File: src/rtl/fnd_scan_controller.sv
// fnd_scan_controller
// Time-multiplexed driver for a 4-digit common-anode 7-segment display.
// One digit is enabled per scan slot; all time inputs and the view select
// are captured once per frame so a frame never mixes old and new values.
// Digit 2 carries a decimal point that blinks at 1 Hz, derived from msec.

module fnd_scan_controller #(
  parameter int SCAN_DIV  = 100_000,
  parameter int BIT_100HZ = 100,
  parameter int SECOND_60 = 60,
  parameter int HOUR      = 24
) (
  input  logic                         clk,
  input  logic                         reset,
  input  logic [$clog2(BIT_100HZ)-1:0] msec,
  input  logic [$clog2(SECOND_60)-1:0] sec,
  input  logic [$clog2(SECOND_60)-1:0] min,
  input  logic [$clog2(HOUR)-1:0]      hour,
  input  logic                         disp_sel,
  output logic [3:0]                   fnd_com,
  output logic [7:0]                   fnd_font
);

  localparam int MSEC_W  = $clog2(BIT_100HZ);
  localparam int SEC_W   = $clog2(SECOND_60);
  localparam int HOUR_W  = $clog2(HOUR);
  localparam int CNT_W   = (SCAN_DIV > 1) ? $clog2(SCAN_DIV) : 1;
  localparam int FIELD_W = 7;

  localparam logic [CNT_W-1:0]   CNT_LAST = CNT_W'(SCAN_DIV - 1);
  localparam logic [FIELD_W-1:0] DP_HALF  = FIELD_W'(50);
  localparam logic [1:0]         IDX_LAST = 2'd3;
  localparam logic [1:0]         IDX_DP   = 2'd2;

  // Tens digit of a 7-bit value by comparator chain (0..12 for 0..127),
  // avoiding a real divider.
  function automatic logic [3:0] dec_tens(input logic [FIELD_W-1:0] v);
    logic [3:0] t;
    t = 4'd0;
    for (int k = 1; k <= 12; k++) begin
      if (v >= FIELD_W'(10 * k)) t = 4'(k);
    end
    return t;
  endfunction

  // Ones digit: remainder after removing the tens found above.
  function automatic logic [3:0] dec_ones(input logic [FIELD_W-1:0] v);
    logic [FIELD_W-1:0] r;
    r = v - FIELD_W'(dec_tens(v)) * FIELD_W'(10);
    return 4'(r);
  endfunction

  // Active-low segment pattern with dp off; anything above 9 is blank.
  function automatic logic [7:0] seg_font(input logic [3:0] d);
    logic [7:0] f;
    case (d)
      4'd0:    f = 8'hC0;
      4'd1:    f = 8'hF9;
      4'd2:    f = 8'hA4;
      4'd3:    f = 8'hB0;
      4'd4:    f = 8'h99;
      4'd5:    f = 8'h92;
      4'd6:    f = 8'h82;
      4'd7:    f = 8'hF8;
      4'd8:    f = 8'h80;
      4'd9:    f = 8'h90;
      default: f = 8'hFF;
    endcase
    return f;
  endfunction

  logic [CNT_W-1:0]   scan_cnt;
  logic               scan_tick;
  logic [1:0]         idx;
  logic               started;

  logic [MSEC_W-1:0]  sh_msec;
  logic [SEC_W-1:0]   sh_sec;
  logic [SEC_W-1:0]   sh_min;
  logic [HOUR_W-1:0]  sh_hour;
  logic               sh_sel;

  logic [FIELD_W-1:0] low_field;
  logic [FIELD_W-1:0] high_field;
  logic [3:0]         digit;
  logic               dp_on;
  logic [3:0]         com_d;
  logic [7:0]         font_d;

  assign scan_tick = (scan_cnt == CNT_LAST);

  // Slot timer: free-running 0..SCAN_DIV-1.
  always_ff @(posedge clk) begin
    if (reset) begin
      scan_cnt <= '0;
    end else if (scan_tick) begin
      scan_cnt <= '0;
    end else begin
      scan_cnt <= scan_cnt + 1'b1;
    end
  end

  // Digit index; starts at 3 so the first slot wraps to 0 and latches data.
  always_ff @(posedge clk) begin
    if (reset) begin
      idx <= IDX_LAST;
    end else if (scan_tick) begin
      idx <= idx + 2'd1;
    end
  end

  // Keeps the pins blank until the first real slot has begun.
  always_ff @(posedge clk) begin
    if (reset) begin
      started <= 1'b0;
    end else if (scan_tick) begin
      started <= 1'b1;
    end
  end

  // Frame latch: inputs are captured only at the idx 3 -> 0 wrap.
  always_ff @(posedge clk) begin
    if (reset) begin
      sh_msec <= '0;
      sh_sec  <= '0;
      sh_min  <= '0;
      sh_hour <= '0;
      sh_sel  <= 1'b0;
    end else if (scan_tick && (idx == IDX_LAST)) begin
      sh_msec <= msec;
      sh_sec  <= sec;
      sh_min  <= min;
      sh_hour <= hour;
      sh_sel  <= disp_sel;
    end
  end

  // View select: choose low/high fields from the shadow copy.
  always_comb begin
    low_field  = FIELD_W'(sh_msec);
    high_field = FIELD_W'(sh_sec);
    if (sh_sel) begin
      low_field  = FIELD_W'(sh_min);
      high_field = FIELD_W'(sh_hour);
    end
  end

  // Pick the decimal digit for the current slot.
  always_comb begin
    digit = 4'd0;
    case (idx)
      2'd0:    digit = dec_ones(low_field);
      2'd1:    digit = dec_tens(low_field);
      2'd2:    digit = dec_ones(high_field);
      default: digit = dec_tens(high_field);
    endcase
  end

  // Next pin values: digit enable, font, and the blinking dp on digit 2.
  always_comb begin
    dp_on  = (idx == IDX_DP) && (FIELD_W'(sh_msec) < DP_HALF);
    com_d  = ~(4'b0001 << idx);
    font_d = seg_font(digit);
    if (dp_on) font_d[7] = 1'b0;
  end

  // Registered pins; one cycle behind idx.
  always_ff @(posedge clk) begin
    if (reset || !started) begin
      fnd_com  <= 4'b1111;
      fnd_font <= 8'hFF;
    end else begin
      fnd_com  <= com_d;
      fnd_font <= font_d;
    end
  end

endmodule

File: config.mk
export PLATFORM = asap7
export DESIGN_NAME = fnd_scan_controller
export DESIGN_NICKNAME = d
export VERILOG_FILES = /design/src/rtl/fnd_scan_controller.sv
export SDC_FILE = /design/constraint.sdc
export NUM_CORES = 1
export LEC_CHECK = 0
export BUFFER_PORTS_ARGS = -buffer_cell BUFx2_ASAP7_75t_R
export CORE_MARGIN = 1
export CORE_UTILIZATION = 63
export CORNER = BC
export DETAILED_ROUTE_END_ITERATION = 8
export PLACE_DENSITY = 0.86
export SLEW_MARGIN = 15
export SYNTH_ARGS = -nofsm -noshare
export SYNTH_HDL_FRONTEND = slang
export SYNTH_SLANG_ARGS = --single-unit
File: constraint.sdc
# times in ps, capacitances in fF
create_clock -name clk -period 870 [get_ports clk]
set_clock_uncertainty 15 [all_clocks]
set_input_delay 174 -clock clk [delete_from_list [all_inputs] [get_ports clk]]
set_output_delay 174 -clock clk [all_outputs]
set_load 1 [all_outputs]
* After elaboration in Yosys (flattened, before gate mapping)
Memory sizes are Yosys's and may differ from the RTL's. A register that Yosys moved wholly into a read port is not among the register bits.
Index checks and enable logic that the tools add are counted.
** Storage, ports and cells
- Flip-flop bits (word level) :: 57
- Latch bits :: 0
- Memory bits (writable) :: 0
- Memory bits (read-only) :: 112
- Bits of input ports :: 27
- Output and inout port bits :: 12
- Logic and storage cells :: 84
- Memories :: 1
** Operators by class
- $add $sub $neg :: 4
- $mul :: 2
- Div/mod/pow operators :: 0
- Order comparisons :: 25
- Equal/unequal tests :: 4
- Shifts and indexed selects :: 1
- Muxes and demuxes :: 30
- Bitwise operators :: 1
- Reductions and logical operators :: 6
** Memory list
- (name not given) :: words 16, bits a word 7, read ports 1, clocked after Yosys merged registers in 1, write ports 0, RTL line 56 : case (d)
** Operators with widths (count)
- 4-bit 2-to-1 mux :: 23
- 6-bit by 7-bit >= comparator with 1-bit output (second input constant) :: 6
- 7-bit >= comparator (second input constant) :: 6
- 7-bit by 6-bit >= comparator with 1-bit output (second input constant) :: 3
- 6-bit >= comparator (second input constant) :: 3
- 17-bit by 1-bit adder with 17-bit output (second input constant) :: 1
- 17-bit equality test (second input constant) :: 1
- 7-bit by 5-bit >= comparator with 1-bit output (second input constant) :: 2
- 6-bit by 5-bit >= comparator with 1-bit output (second input constant) :: 2
- 4-bit one-hot mux with 3 select lines :: 1
- 4-bit by 3-bit multiplier with 3-bit output (second input constant) :: 2
- 4-bit subtractor :: 2
- 7-bit by 4-bit >= comparator with 1-bit output (second input constant) :: 1
- 7-bit by 6-bit less-than comparator with 1-bit output (second input constant) :: 1
- 7-bit 2-to-1 mux :: 1
- 6-bit by 4-bit >= comparator with 1-bit output (second input constant) :: 1
- 6-bit 2-to-1 mux :: 1
- 2-bit equality test (second input constant) :: 2
- 4-bit inverter :: 1
- 1-bit by 2-bit left shift with 4-bit output (first input constant) :: 1
- 1-bit 2-to-1 mux :: 3
- 2-bit by 1-bit adder with 2-bit output (second input constant) :: 1
- 2-bit by 1-bit equality test with 1-bit output (second input constant) :: 1
- 1-bit logical AND :: 2
- other kinds (5) :: 5

* Longest topological paths before layout
Gate-level depths: netlist (run 1).
- Depth in word-level cells :: 18
- Depth in mapped cells :: 17
- Gate-level depth less buffers :: 16

* Worst setup path before layout (run 1)
No wires, ideal clock.
- Path type :: register to register
- Start :: reg sh_sel
- End :: reg fnd_font[1]
- Library setup time :: 10.1 ps
- Arrival time :: 358.7 ps
- Data required time :: 844.9 ps
- Setup slack :: 486.2 ps
- Cell stages (with the launch flop) :: 17
- Path buffers :: 2
- Period minus slack after synthesis :: 383.8 ps
- Cells stage by stage :: DFFHQNx1 > INVx2 > BUFx2 > AO21x1 > AND4x1 > OA31x2 > AOI22x1 > AND2x2 > NAND2x1 > FAx1 > NAND2x1 > OA211x2 > AO21x1 > BUFx2 > OR2x2 > AO21x1 > OA211x2
** Between the ends
- Longest elaborated chain between the ends :: 18
- Elaborated cells on any way between the ends :: 57
- Those cells by class :: add/sub (2); mul (2); order compare (24); mux (29)
** Ends and longest elaborated chain
- start, declared :: RTL line 81 : logic sh_sel;
- start signal, assigned :: RTL line 134 : sh_sel <= disp_sel;
- 7-bit 2-to-1 mux or 6-bit 2-to-1 mux (tied branches) :: RTL line 142 : if (sh_sel) begin
- 7-bit by 4-bit >= comparator with 1-bit output or 6-bit by 4-bit >= comparator with 1-bit output (tied branches) :: RTL line 41 : if (v >= FIELD_W'(10 * k)) t = 4'(k);
- 1-bit 2-to-1 mux :: RTL line 41
- 2-bit 2-to-1 mux or 4-bit 2-to-1 mux (tied branches) :: RTL line 41
- 4-bit 2-to-1 mux (10 in a row) :: RTL line 41
- 4-bit 2-to-1 mux :: RTL line 151 : case (idx)
- 4-bit by 3-bit multiplier with 3-bit output :: RTL line 49 : r = v - FIELD_W'(dec_tens(v)) * FIELD_W'(10);
- 4-bit subtractor :: RTL line 49
- 4-bit one-hot mux with 3 select lines * :: RTL line 151
- end, declared :: RTL line 21 : output logic [7:0] fnd_font
Every way passes the cells marked *; elsewhere a longest branch is shown, timed or not. The select of a mux whose other input is x is not followed.
A chain may end at the register's enable or synchronous reset.

* Worst setup path after layout (run 1)
- Start :: reg sh_sel
- End :: reg fnd_font[3]
Same word-level chain as after synthesis.

==> qor.yml, run 1 <==
sta:
  hold_viol_final: 0
  whs_ps: 25.08
  rsz0062_at_grt: "no"
  tightest_slew_ps: 131.6
  timing.final.crit_period_ps: 447.2
  clock.fmax_ghz: 2.236
  setup_violations: 0
  fin_crit_sh_pct: 51.40
  report.final.slew_viol_count: 0
  max-slew-margin-rel_pct: 58.89
  setup_tns_ps: 0
cts:
  cts_tree: "done"
  cts_max_level: 3
  cts.sinks: 57
  root_buffer: "BUFx2"
  numCtsBuffers: 9
  cts_setup_buffers: 0
  clkTransAtPathRegs_ps: 26
  clk_latency_ps: 46
  hold_buffers: 0
  post_cts_resized: 0
  cts.path.max_buffers: 2
critical_path:
  arrival_ps: 471
  reg2reg_to: "fnd_font[3]"
  path_cells: "INVx2, AO21x2, INVx2, OA21x2, OA31x2, AOI22x1, AND2x2, NAND2x1, FAx1, NAND2x1, OA211x2, AO21x1, INVx1, AND4x1, AO211x2"
  reg2reg_from: "sh_sel"
  critPathMaxStageDelay_ps: 88
  start_kind: "flip-flop"
  crit_type: "flip-flop to flip-flop"
  worstSetupStartpoint: "sh_sel"
  critPathTopFamily: "compound AO/OA/AOI/OAI gates"
  r2r_cells: 15
  worstPathMaxFanout: 22
  endpoint_kind: "flip-flop"
  ff2ff_setup_slack_ps: 423
  critPathBufInv: 3
  worst_path_max_delay_cell: "DFFHQNx1"
  critPathRequiredTime_ps: 894
drt:
  drtAntennaViolNets: 0
  wl_per_cell_um: 1.616
  num_vias: 3241
  wl_m3_um: 358
  dr.pass1.iters: 4
  drcViolationCount: 0
  vias_per_cell: 7.030
  highest_layer: "M5"
  finalWirelength_um: 745
  wl_m2_um: 291
  wl_m4_um: 74
  drtIter0Drc: 86
die:
  fp.dieW_um: 10.53
  initial_core_util_pct: 64.64
  placementRows: 31
  die_h_um: 10.53
  die-area_um2: 110.9
  io-pin-count: 39
  core_um2: 70.96
cells_and_area:
  syn_to_final_growth_pct: 10.68
  multi_input_area_um2: 25.98
  finish.net_count: 423
  drive_gt1_share_pct: 36.09
  register_area_um2: 16.62
  fillers: 357
  insertedDiodeCount: 0
grt:
  grt_pass1_wl_mm: 1.285
  first_global_vias: 2980
  overflow: 0
  grt_max_degree: 52
  global_route.usage.total_pct: 8.728
logic_synthesis:
  synth-async-reset-ratio_pct: 0
  avgSynthCellArea_um2: 0.1257
  ys_ff_latch: 57
  syn-cell-area_um2: 45.87
  synth_nets: 394
  yosysTopAreaCell: "DFFHQNx1"
  synth-seq-area-share_pct: 36.24
  yosysWarnings: 2
  ys_top_cells_by_area: "DFFHQNx1, NAND2x1, OA211x2"
  synthCells: 365
  synth.most_common_cell: "DFFHQNx1"
  yosys-top-cells-count: "DFFHQNx1, NAND2x1, INVx1"
  synth_top_flop_cell: "DFFHQNx1"
  synth_cell_type_count: 36
  synth_top_area_share_pct: 36.24
pwr:
  leakagePower_nw: 34.51
  p_switching_mw: 0.04449
  combPwrFrac_pct: 2.6
  seq_power_share_pct: 52.5
  power.internal_mw: 0.1440
  ir_worst_vdd_mv: 0.9366
  swShare_pct: 23.60
  p_per_area_nw_per_um2: 3714
  clkPwrFrac_pct: 44.9
flow_run:
  drv_cap: 0
place:
  place_congestion: 0.5830
  port_buffers: 38
  dp_hpwl_um: 561.9
hold_path:
  whs_endpoint: "started"
  min-delay-start: "started"
  holdPathStages: 1
  hold_class: "flip-flop to flip-flop"
status:
  outcome: "completed"
==> registers in the layout (all words and copies together), names as in the netlist <==
name      cells
fnd_com       4
fnd_font      8
idx           2
scan_cnt     17
sh_hour       5
sh_min        6
sh_msec       7
sh_sec        6
sh_sel        1
started       1
==> power by group through the flow <==
| stage | Combinational, mW | Sequential (mW) | Clock (mW) |
|---|---|---|---|
| finish | 0.00498 | 0.0989 | 0.0846 |
| global route | 0.00519 | 0.0990 | 0.0880 |
| CTS | 0.00502 | 0.0989 | 0.0852 |
| detailed placement | 0.00501 | 0.103 | 0 |
| global placement | 0.00497 | 0.103 | 0 |
| floorplan | 0.00238 | 0.103 | 0 |
==> cell type report <==
class	instances	share of cell area, %
Inverter	38	3.331
Timing Repair Buffer	39	5.629
Clock inverter	4	0.7180
Multi-Input combinational cell	249	51.18
Clock buffer	12	2.843
Tap cell	62	3.561
Sequential cell	57	32.74
==> logic make-up after synthesis <==
group	synth area share, %
buf+inv	7.120
xor+xnor	2.797
fa+ha+maj	1.176
simple gates	27.65
compound gates	25.02
flops	36.24
==> through the flow <==
step / setup WS, ps / total power [mW] / utilization [%] / std cells / area [um^2]
after floorplan: 486.2 / 0.1054 / - / 365 / 45.87
final: 422.8 / 0.1886 / 71.54 / 461 / 50.77
after CTS: 424.8 / 0.1892 / 71.54 / 461 / 50.77
after global placement: 430.9 / 0.1080 / 69.00 / 445 / 48.96
after global routing: 404.8 / 0.1922 / 71.54 / 461 / 50.77
after detailed placement: 424.4 / 0.1081 / 69.00 / 445 / 48.96
==> layout by cell type (no fill, tap or decap), types with 2 or more instances in the layout <==
cell type / n
AND4x1: 8
OR4x1: 5
AO21x1: 26
BUFx2: 47
AO211x2: 3
NAND2x1: 49
AO221x1: 5
NOR2x1: 2
INVx3: 2
OA211x2: 35
NAND3x1: 2
INVx1: 36
AND3x1: 18
XOR2x2: 3
XNOR2x2: 5
OAI21x1: 8
AOI21x1: 10
FAx1: 2
INVx2: 2
OA21x2: 2
OR2x2: 11
DFFHQNx1: 57
AND2x2: 21
OR3x1: 21
AO32x1: 2
==> metal layers <==
metal / up-vias / GRT usage (%)
M7: - / 0
M1: 1323 / -
M2: 1719 / 19.75
M6: 0 / 0
M4: 29 / 4.041
M3: 170 / 16.32
M5: 0 / 2.639
==> worst max-delay path by stage <==
stage                              to  depth (start not counted)
after floorplan           fnd_font[1]                         16
after global placement    fnd_font[3]                         15
after detailed placement  fnd_font[3]                         15
after CTS                 fnd_font[3]                         15
after global routing      fnd_font[3]                         15
final                     fnd_font[3]                         15
Note: power is estimated with default switching activity, not from simulation.
==> run 2: changes to the inputs <==
- CORE_UTILIZATION: 63 -> 59
- PLACE_DENSITY: 0.86 -> 0.82
- clock period: 870 -> 425 ps (I/O delays scaled with it)
==> qor.yml, run 2 (same netlist as run 1, synthesis figures left out) <==
sta:
  fin_ws_ps: 29.87  # was 422.8 ps
  clock.fmax_ghz: 2.531  # was 2.236 GHz
  rsz0062_at_grt: "no"  # unchanged
  timing.final.crit_period_ps: 395.1  # was 447.2 ps
  report.final.slew_viol_count: 0  # unchanged
  fin_crit_sh_pct: 92.97  # was 51.40%
  max-slew-margin-rel_pct: 56.85  # was 58.89%
  tightest_slew_ps: 138.1  # was 131.6 ps
  setup_violations: 0  # unchanged
  setup_tns_ps: 0  # unchanged
  whs_ps: 23.95  # was 25.08 ps
  hold_viol_final: 0  # unchanged
critical_path:
  start_kind: "flip-flop"  # unchanged
  crit_type: "flip-flop to flip-flop"  # unchanged
  reg2reg_from: "sh_sel"  # unchanged
  endpoint_kind: "flip-flop"  # unchanged
  arrival_ps: 417  # was 471 ps
  critPathRequiredTime_ps: 447  # was 894 ps
  reg2reg_to: "fnd_font[3]"  # unchanged
  ff2ff_setup_slack_ps: 30  # was 423 ps
  r2r_cells: 15  # unchanged
  worstPathMaxFanout: 21  # was 22
die:
  die_h_um: 10.82  # was 10.53 um
  placementRows: 32  # was 31
  fp.dieW_um: 10.82  # was 10.53 um
  die-area_um2: 117.0  # was 110.9 um^2
  initial_core_util_pct: 60.69  # was 64.64%
  core_um2: 75.58  # was 70.96 um^2
  io-pin-count: 39  # unchanged
cells_and_area:
  layout_commonest_cell: "DFFHQNx1"  # unchanged
  top_register: "scan_cnt"  # unchanged
  reg_top3: "scan_cnt (17), fnd_font (8), sh_msec (7)"  # unchanged
  syn_to_final_growth_pct: 11.16  # was 10.68%
  fillers: 407  # was 357
  finish.utilization_pct: 67.46  # was 71.54%
  fin_area_um2: 50.99  # was 50.77 um^2
  insertedDiodeCount: 0  # unchanged
  largest_reg_flops: 17  # unchanged
  finish.net_count: 424  # was 423
  mostFrequentLayoutCells: "DFFHQNx1, NAND2x1, BUFx2"  # unchanged
  drive_gt1_share_pct: 36.25  # was 36.09%
cts:
  numCtsBuffers: 9  # unchanged
  hold_buffers: 0  # unchanged
  cts_setup_buffers: 0  # unchanged
  cts.path.max_buffers: 2  # unchanged
  root_buffer: "BUFx2"  # unchanged
  clkTransAtPathRegs_ps: 22  # was 26 ps
  cts.sinks: 57  # unchanged
  cts_max_level: 3  # unchanged
  clk_latency_ps: 46  # about the same
  cts_tree: "done"  # unchanged
  post_cts_resized: 0  # unchanged
hold_path:
  holdPathStages: 1  # unchanged
  min-delay-start: "started"  # unchanged
  whs_endpoint: "started"  # unchanged
  hold_class: "flip-flop to flip-flop"  # unchanged
grt:
  grt_pass1_wl_mm: 1.251  # was 1.285 mm
  global_route.usage.total_pct: 8.298  # was 8.728%
  overflow: 0  # unchanged
  grt_max_degree: 52  # unchanged
  first_global_vias: 2927  # was 2980
place:
  place_ws_ps: 29.79  # was 424.4 ps
  port_buffers: 38  # unchanged
  dp_hpwl_um: 560.1  # was 561.9 um
  place_congestion: 0.5597  # was 0.5830
  post_dp_cell_area_um2: 49.11  # was 48.96 um^2
drt:
  drtIter0Drc: 73  # was 86
  drtAntennaViolNets: 0  # unchanged
  dr.pass1.iters: 3  # was 4
  drcViolationCount: 0  # unchanged
  vias_per_cell: 6.907  # was 7.030
  finalWirelength_um: 745  # unchanged
  wl_per_cell_um: 1.606  # was 1.616 um
  num_vias: 3205  # was 3241
status:
  outcome: "completed"  # unchanged
flow_run:
  drv_cap: 0  # unchanged
pwr:
  p_per_area_nw_per_um2: 7689  # was 3714 nW/um^2
  leakagePower_nw: 34.75  # was 34.51 nW
  ir_worst_vdd_mv: 2.618  # was 0.9366 mV
[run 2: cell type report]
type | count | area [um^2] | area share, %
tap | 64 | 1.866 | 3.660
clock inverter | 2 | 0.1750 | 0.3432
timing repair buffer | 40 | 2.945 | 5.776
clock buffer | 14 | 1.706 | 3.346
multi-input combinational | 249 | 25.98 | 50.96
inverter | 38 | 1.691 | 3.317
sequential | 57 | 16.62 | 32.60
[run 2: stage by stage]
stage	instances	power, mW
6_report	464	0.3920
5_1_grt	464	0.4010
4_1_cts	464	0.3932
3_5_place_dp	448	0.2212
3_3_place_gp	448	0.2211
2_1_floorplan	365	0.2157
[run 2: layer usage]
layer	part of all wire (%)	vias up	wire length, um	track usage, %
M1	-	1325	-	-
M2	41	1708	304	19.07
M3	48	145	355	15.66
M4	9.0	27	67	3.422
M5	2.4	0	18	2.444
M6	0	0	0	0
M7	0	-	0	0
[run 2: how the worst max path moves through the flow]
stage | start | endpoint | slack [ps] | depth (start not counted)
after global routing | sh_sel | fnd_font[3] | 17 | 15
after CTS | sh_sel | fnd_font[3] | 31 | 15
after floorplan | sh_sel | fnd_font[1] | 41 | 16
final | sh_sel | fnd_font[3] | 30 | 15
after global placement | sh_sel | fnd_font[3] | 32 | 16
after detailed placement | sh_sel | fnd_font[3] | 30 | 16
[run 2: critical path: stages, from the launching register on]
cell and delay, ps:
DFFHQNx1 43, BUFx3 29, AND2x2 23, AO21x1 27, OA211x2 33, AO31x2 19, AOI22x1 10, AND2x2 20
NAND2x1 9, FAx1 33, NAND2x1 8, OA211x2 26, AO21x1 30, INVx1 18, AND4x1 25, AO211x2 17
[run 2: where the power goes]
group | leakage (nW) | total (mW) | switching (mW) | internal (mW)
sequential | 8.81 | 0.202 | 0.000978 | 0.202
clock | 1.52 | 0.179 | 0.0795 | 0.0997
combinational | 24.4 | 0.0103 | 0.00431 | 0.00596
total | 34.7 | 0.392 | 0.0848 | 0.307
==> run 3: changes to the inputs <==
- CELL_PAD_IN_SITES_DETAIL_PLACEMENT: not set -> 0
- CELL_PAD_IN_SITES_GLOBAL_PLACEMENT: not set -> 1
- CORE_UTILIZATION: 59 -> 42
- PLACE_DENSITY: 0.82 -> 0.78
- clock period: 425 -> 340 ps (I/O delays scaled with it)
==> qor.yml, run 3 (same netlist as run 1, synthesis figures left out) <==
grt:
  global_route.usage.total_pct: 6.928  # was 8.298%
  grt_pass1_wl_mm: 1.410  # was 1.251 mm
  first_global_vias: 3210  # was 2927
  overflow: 0  # unchanged
  grt_max_degree: 52  # unchanged
critical_path:
  crit_type: "flip-flop to flip-flop"  # unchanged
  r2r_cells: 16  # was 15
  worstSetupStartpoint: "sh_sel"  # unchanged
  reg2reg_to: "fnd_font[1]"  # was fnd_font[3]
  arrival_ps: 389  # was 417 ps
  start_kind: "flip-flop"  # unchanged
  worstSetupEndpoint: "fnd_font[1]"  # was fnd_font[3]
  reg2reg_from: "sh_sel"  # unchanged
  endpoint_kind: "flip-flop"  # unchanged
  ff2ff_setup_slack_ps: -20  # was 30 ps
  worstPathMaxFanout: 6  # was 21
  critPathRequiredTime_ps: 369  # was 447 ps
drt:
  wl_per_cell_um: 1.524  # was 1.606 um
  dr.pass1.iters: 4  # was 3
  drcViolationCount: 0  # unchanged
  vias_per_cell: 6.299  # was 6.907
  drtAntennaViolNets: 0  # unchanged
  drtIter0Drc: 82  # was 73
  finalWirelength_um: 809  # was 745 um
  num_vias: 3345  # was 3205
cts:
  clkTransAtPathRegs_ps: 24  # was 22 ps
  cts.sinks: 57  # unchanged
  cts_tree: "done"  # unchanged
  cts.path.max_buffers: 2  # unchanged
  root_buffer: "BUFx2"  # unchanged
  clk_latency_ps: 46  # about the same
  cts_max_level: 3  # unchanged
  numCtsBuffers: 9  # unchanged
cells_and_area:
  fin_area_um2: 56.60  # was 50.99 um^2
  drive_gt1_share_pct: 44.84  # was 36.25%
  finish.net_count: 480  # was 424
  largest_reg_flops: 17  # unchanged
  syn_to_final_growth_pct: 23.39  # was 11.16%
  reg_top3: "scan_cnt (17), fnd_font (8), sh_msec (7)"  # unchanged
  layout_commonest_cell: "DFFHQNx1"  # unchanged
  top_register: "scan_cnt"  # unchanged
  mostFrequentLayoutCells: "DFFHQNx1, BUFx3, NAND2x1"  # was DFFHQNx1, NAND2x1, BUFx2
  insertedDiodeCount: 0  # unchanged
  instances_no_fill: 531  # was 464
sta:
  fin_ws_ps: -19.91  # was 29.87 ps
  clock.fmax_ghz: 2.778  # was 2.531 GHz
  rsz0062_at_grt: "yes"  # was no
  setup_violations: 7  # was 0
  fin_crit_sh_pct: 105.9  # was 92.97%
  max-slew-margin-rel_pct: 67.43  # was 56.85%
  tightest_slew_ps: 104.2  # was 138.1 ps
  hold_viol_final: 0  # unchanged
  report.final.slew_viol_count: 0  # unchanged
  timing.final.crit_period_ps: 359.9  # was 395.1 ps
die:
  die_h_um: 12.45  # was 10.82 um
  die-area_um2: 155.0  # was 117.0 um^2
  initial_core_util_pct: 42.90  # was 60.69%
  fp.dieW_um: 12.45  # was 10.82 um
  core_um2: 106.9  # was 75.58 um^2
  io-pin-count: 39  # unchanged
  placementRows: 38  # was 32
hold_path:
  min-delay-start: "reset"  # was started
  hold_class: "input pin to flip-flop"  # was flip-flop to flip-flop
status:
  violations: "setup timing"
  outcome: "complete, but fails checks"  # was completed
place:
  post_dp_cell_area_um2: 54.27  # was 49.11 um^2
  placed_cells_incl_taps: 512  # was 448
  dp_hpwl_um: 625.3  # was 560.1 um
  port_buffers: 38  # unchanged
  place_congestion: 0.5543  # was 0.5597
pwr:
  ir_worst_vdd_mv: 4.087  # was 2.618 mV
  leakagePower_nw: 42.89  # was 34.75 nW
  p_per_area_nw_per_um2: 8777  # was 7689 nW/um^2
flow_run:
  drv_cap: 0  # unchanged
## run 3: cell count changes in the layout (fill, tap and decap cells not counted)
cell	before	now
AND2x2	21	20
AND2x4	1	2
BUFx4f	0	1
BUFx12	2	0
BUFx3	2	54
BUFx2	49	48
AO21x2	1	5
AO21x1	26	22
BUFx24	1	2
BUFx6f	0	4
## run 3: timing repair
action,CTS,global route
hold buffers,0,0
pin swaps,3,0
endpoints found under the setup margin,7,7
setup buffers,3,1
gates resized for setup,2,1
## run 3: area by class of cell
type                    instances  area [um^2]
clock buffers                  13        1.720
clock inverters                 2       0.1750
fillers                       570        50.33
inverters                      38        1.691
multi-input cells             249        26.10
flip-flops and latches         57        16.62
well taps                      76        2.216
repair buffers                 96        8.077
## run 3: worst min-delay path by stage
stage / to / slack (ps) / depth (start not counted)
floorplan: started / 22 / 1
CTS: started / 16 / 2
global route: started / 14 / 2
global placement: started / 25 / 1
detailed placement: started / 25 / 1
finish: started / 18 / 2
## run 3: metrics by stage
| stage | total power, mW | hold WS [ps] | TNS, ps | util (%) | setup WS [ps] |
|---|---|---|---|---|---|
| floorplan | 0.2696 | 22.05 | -149.7 | - | -33.77 |
| finish | 0.4968 | 17.92 | -93.80 | 52.93 | -19.91 |
| CTS | 0.4999 | 15.53 | -97.68 | 52.84 | -19.93 |
| global route | 0.5097 | 13.67 | -179.7 | 52.93 | -31.39 |
| detailed placement | 0.2774 | 25.23 | -168.0 | 50.75 | -30.48 |
| global placement | 0.2774 | 25.08 | -121.8 | 50.75 | -24.33 |
## run 3: where the power goes
part / switching, mW / total (mW) / internal, mW
Combinational: 0.00585 / 0.0140 / 0.00812
Clock: 0.102 / 0.230 / 0.128
Sequential: 0.000983 / 0.253 / 0.252
Total: 0.109 / 0.497 / 0.388
## run 3: worst max-delay path: stages, from the launching register on
cell      delay, ps
DFFHQNx1         49
BUFx6f           20
AND2x4           13
AO21x2           22
INVx2            10
OA21x2           18
OA31x2           20
AOI22x1          10
AND2x2           17
NAND2x1          10
FAx1             34
NAND2x1           8
OA211x2          26
AO21x2           24
OR2x2            20
AO21x1           15
OA211x2          26
## run 3: layer usage
| metal | global-route usage [%] | vias to the layer above | wire [um] |
|---|---|---|---|
| M5 | 2.123 | 0 | 19 |
| M2 | 16.35 | 1764 | 353 |
| M6 | 0 | 0 | 0 |
| M1 | - | 1437 | - |
| M3 | 12.71 | 123 | 373 |
| M7 | 0 | - | 0 |
| M4 | 2.895 | 21 | 63 |
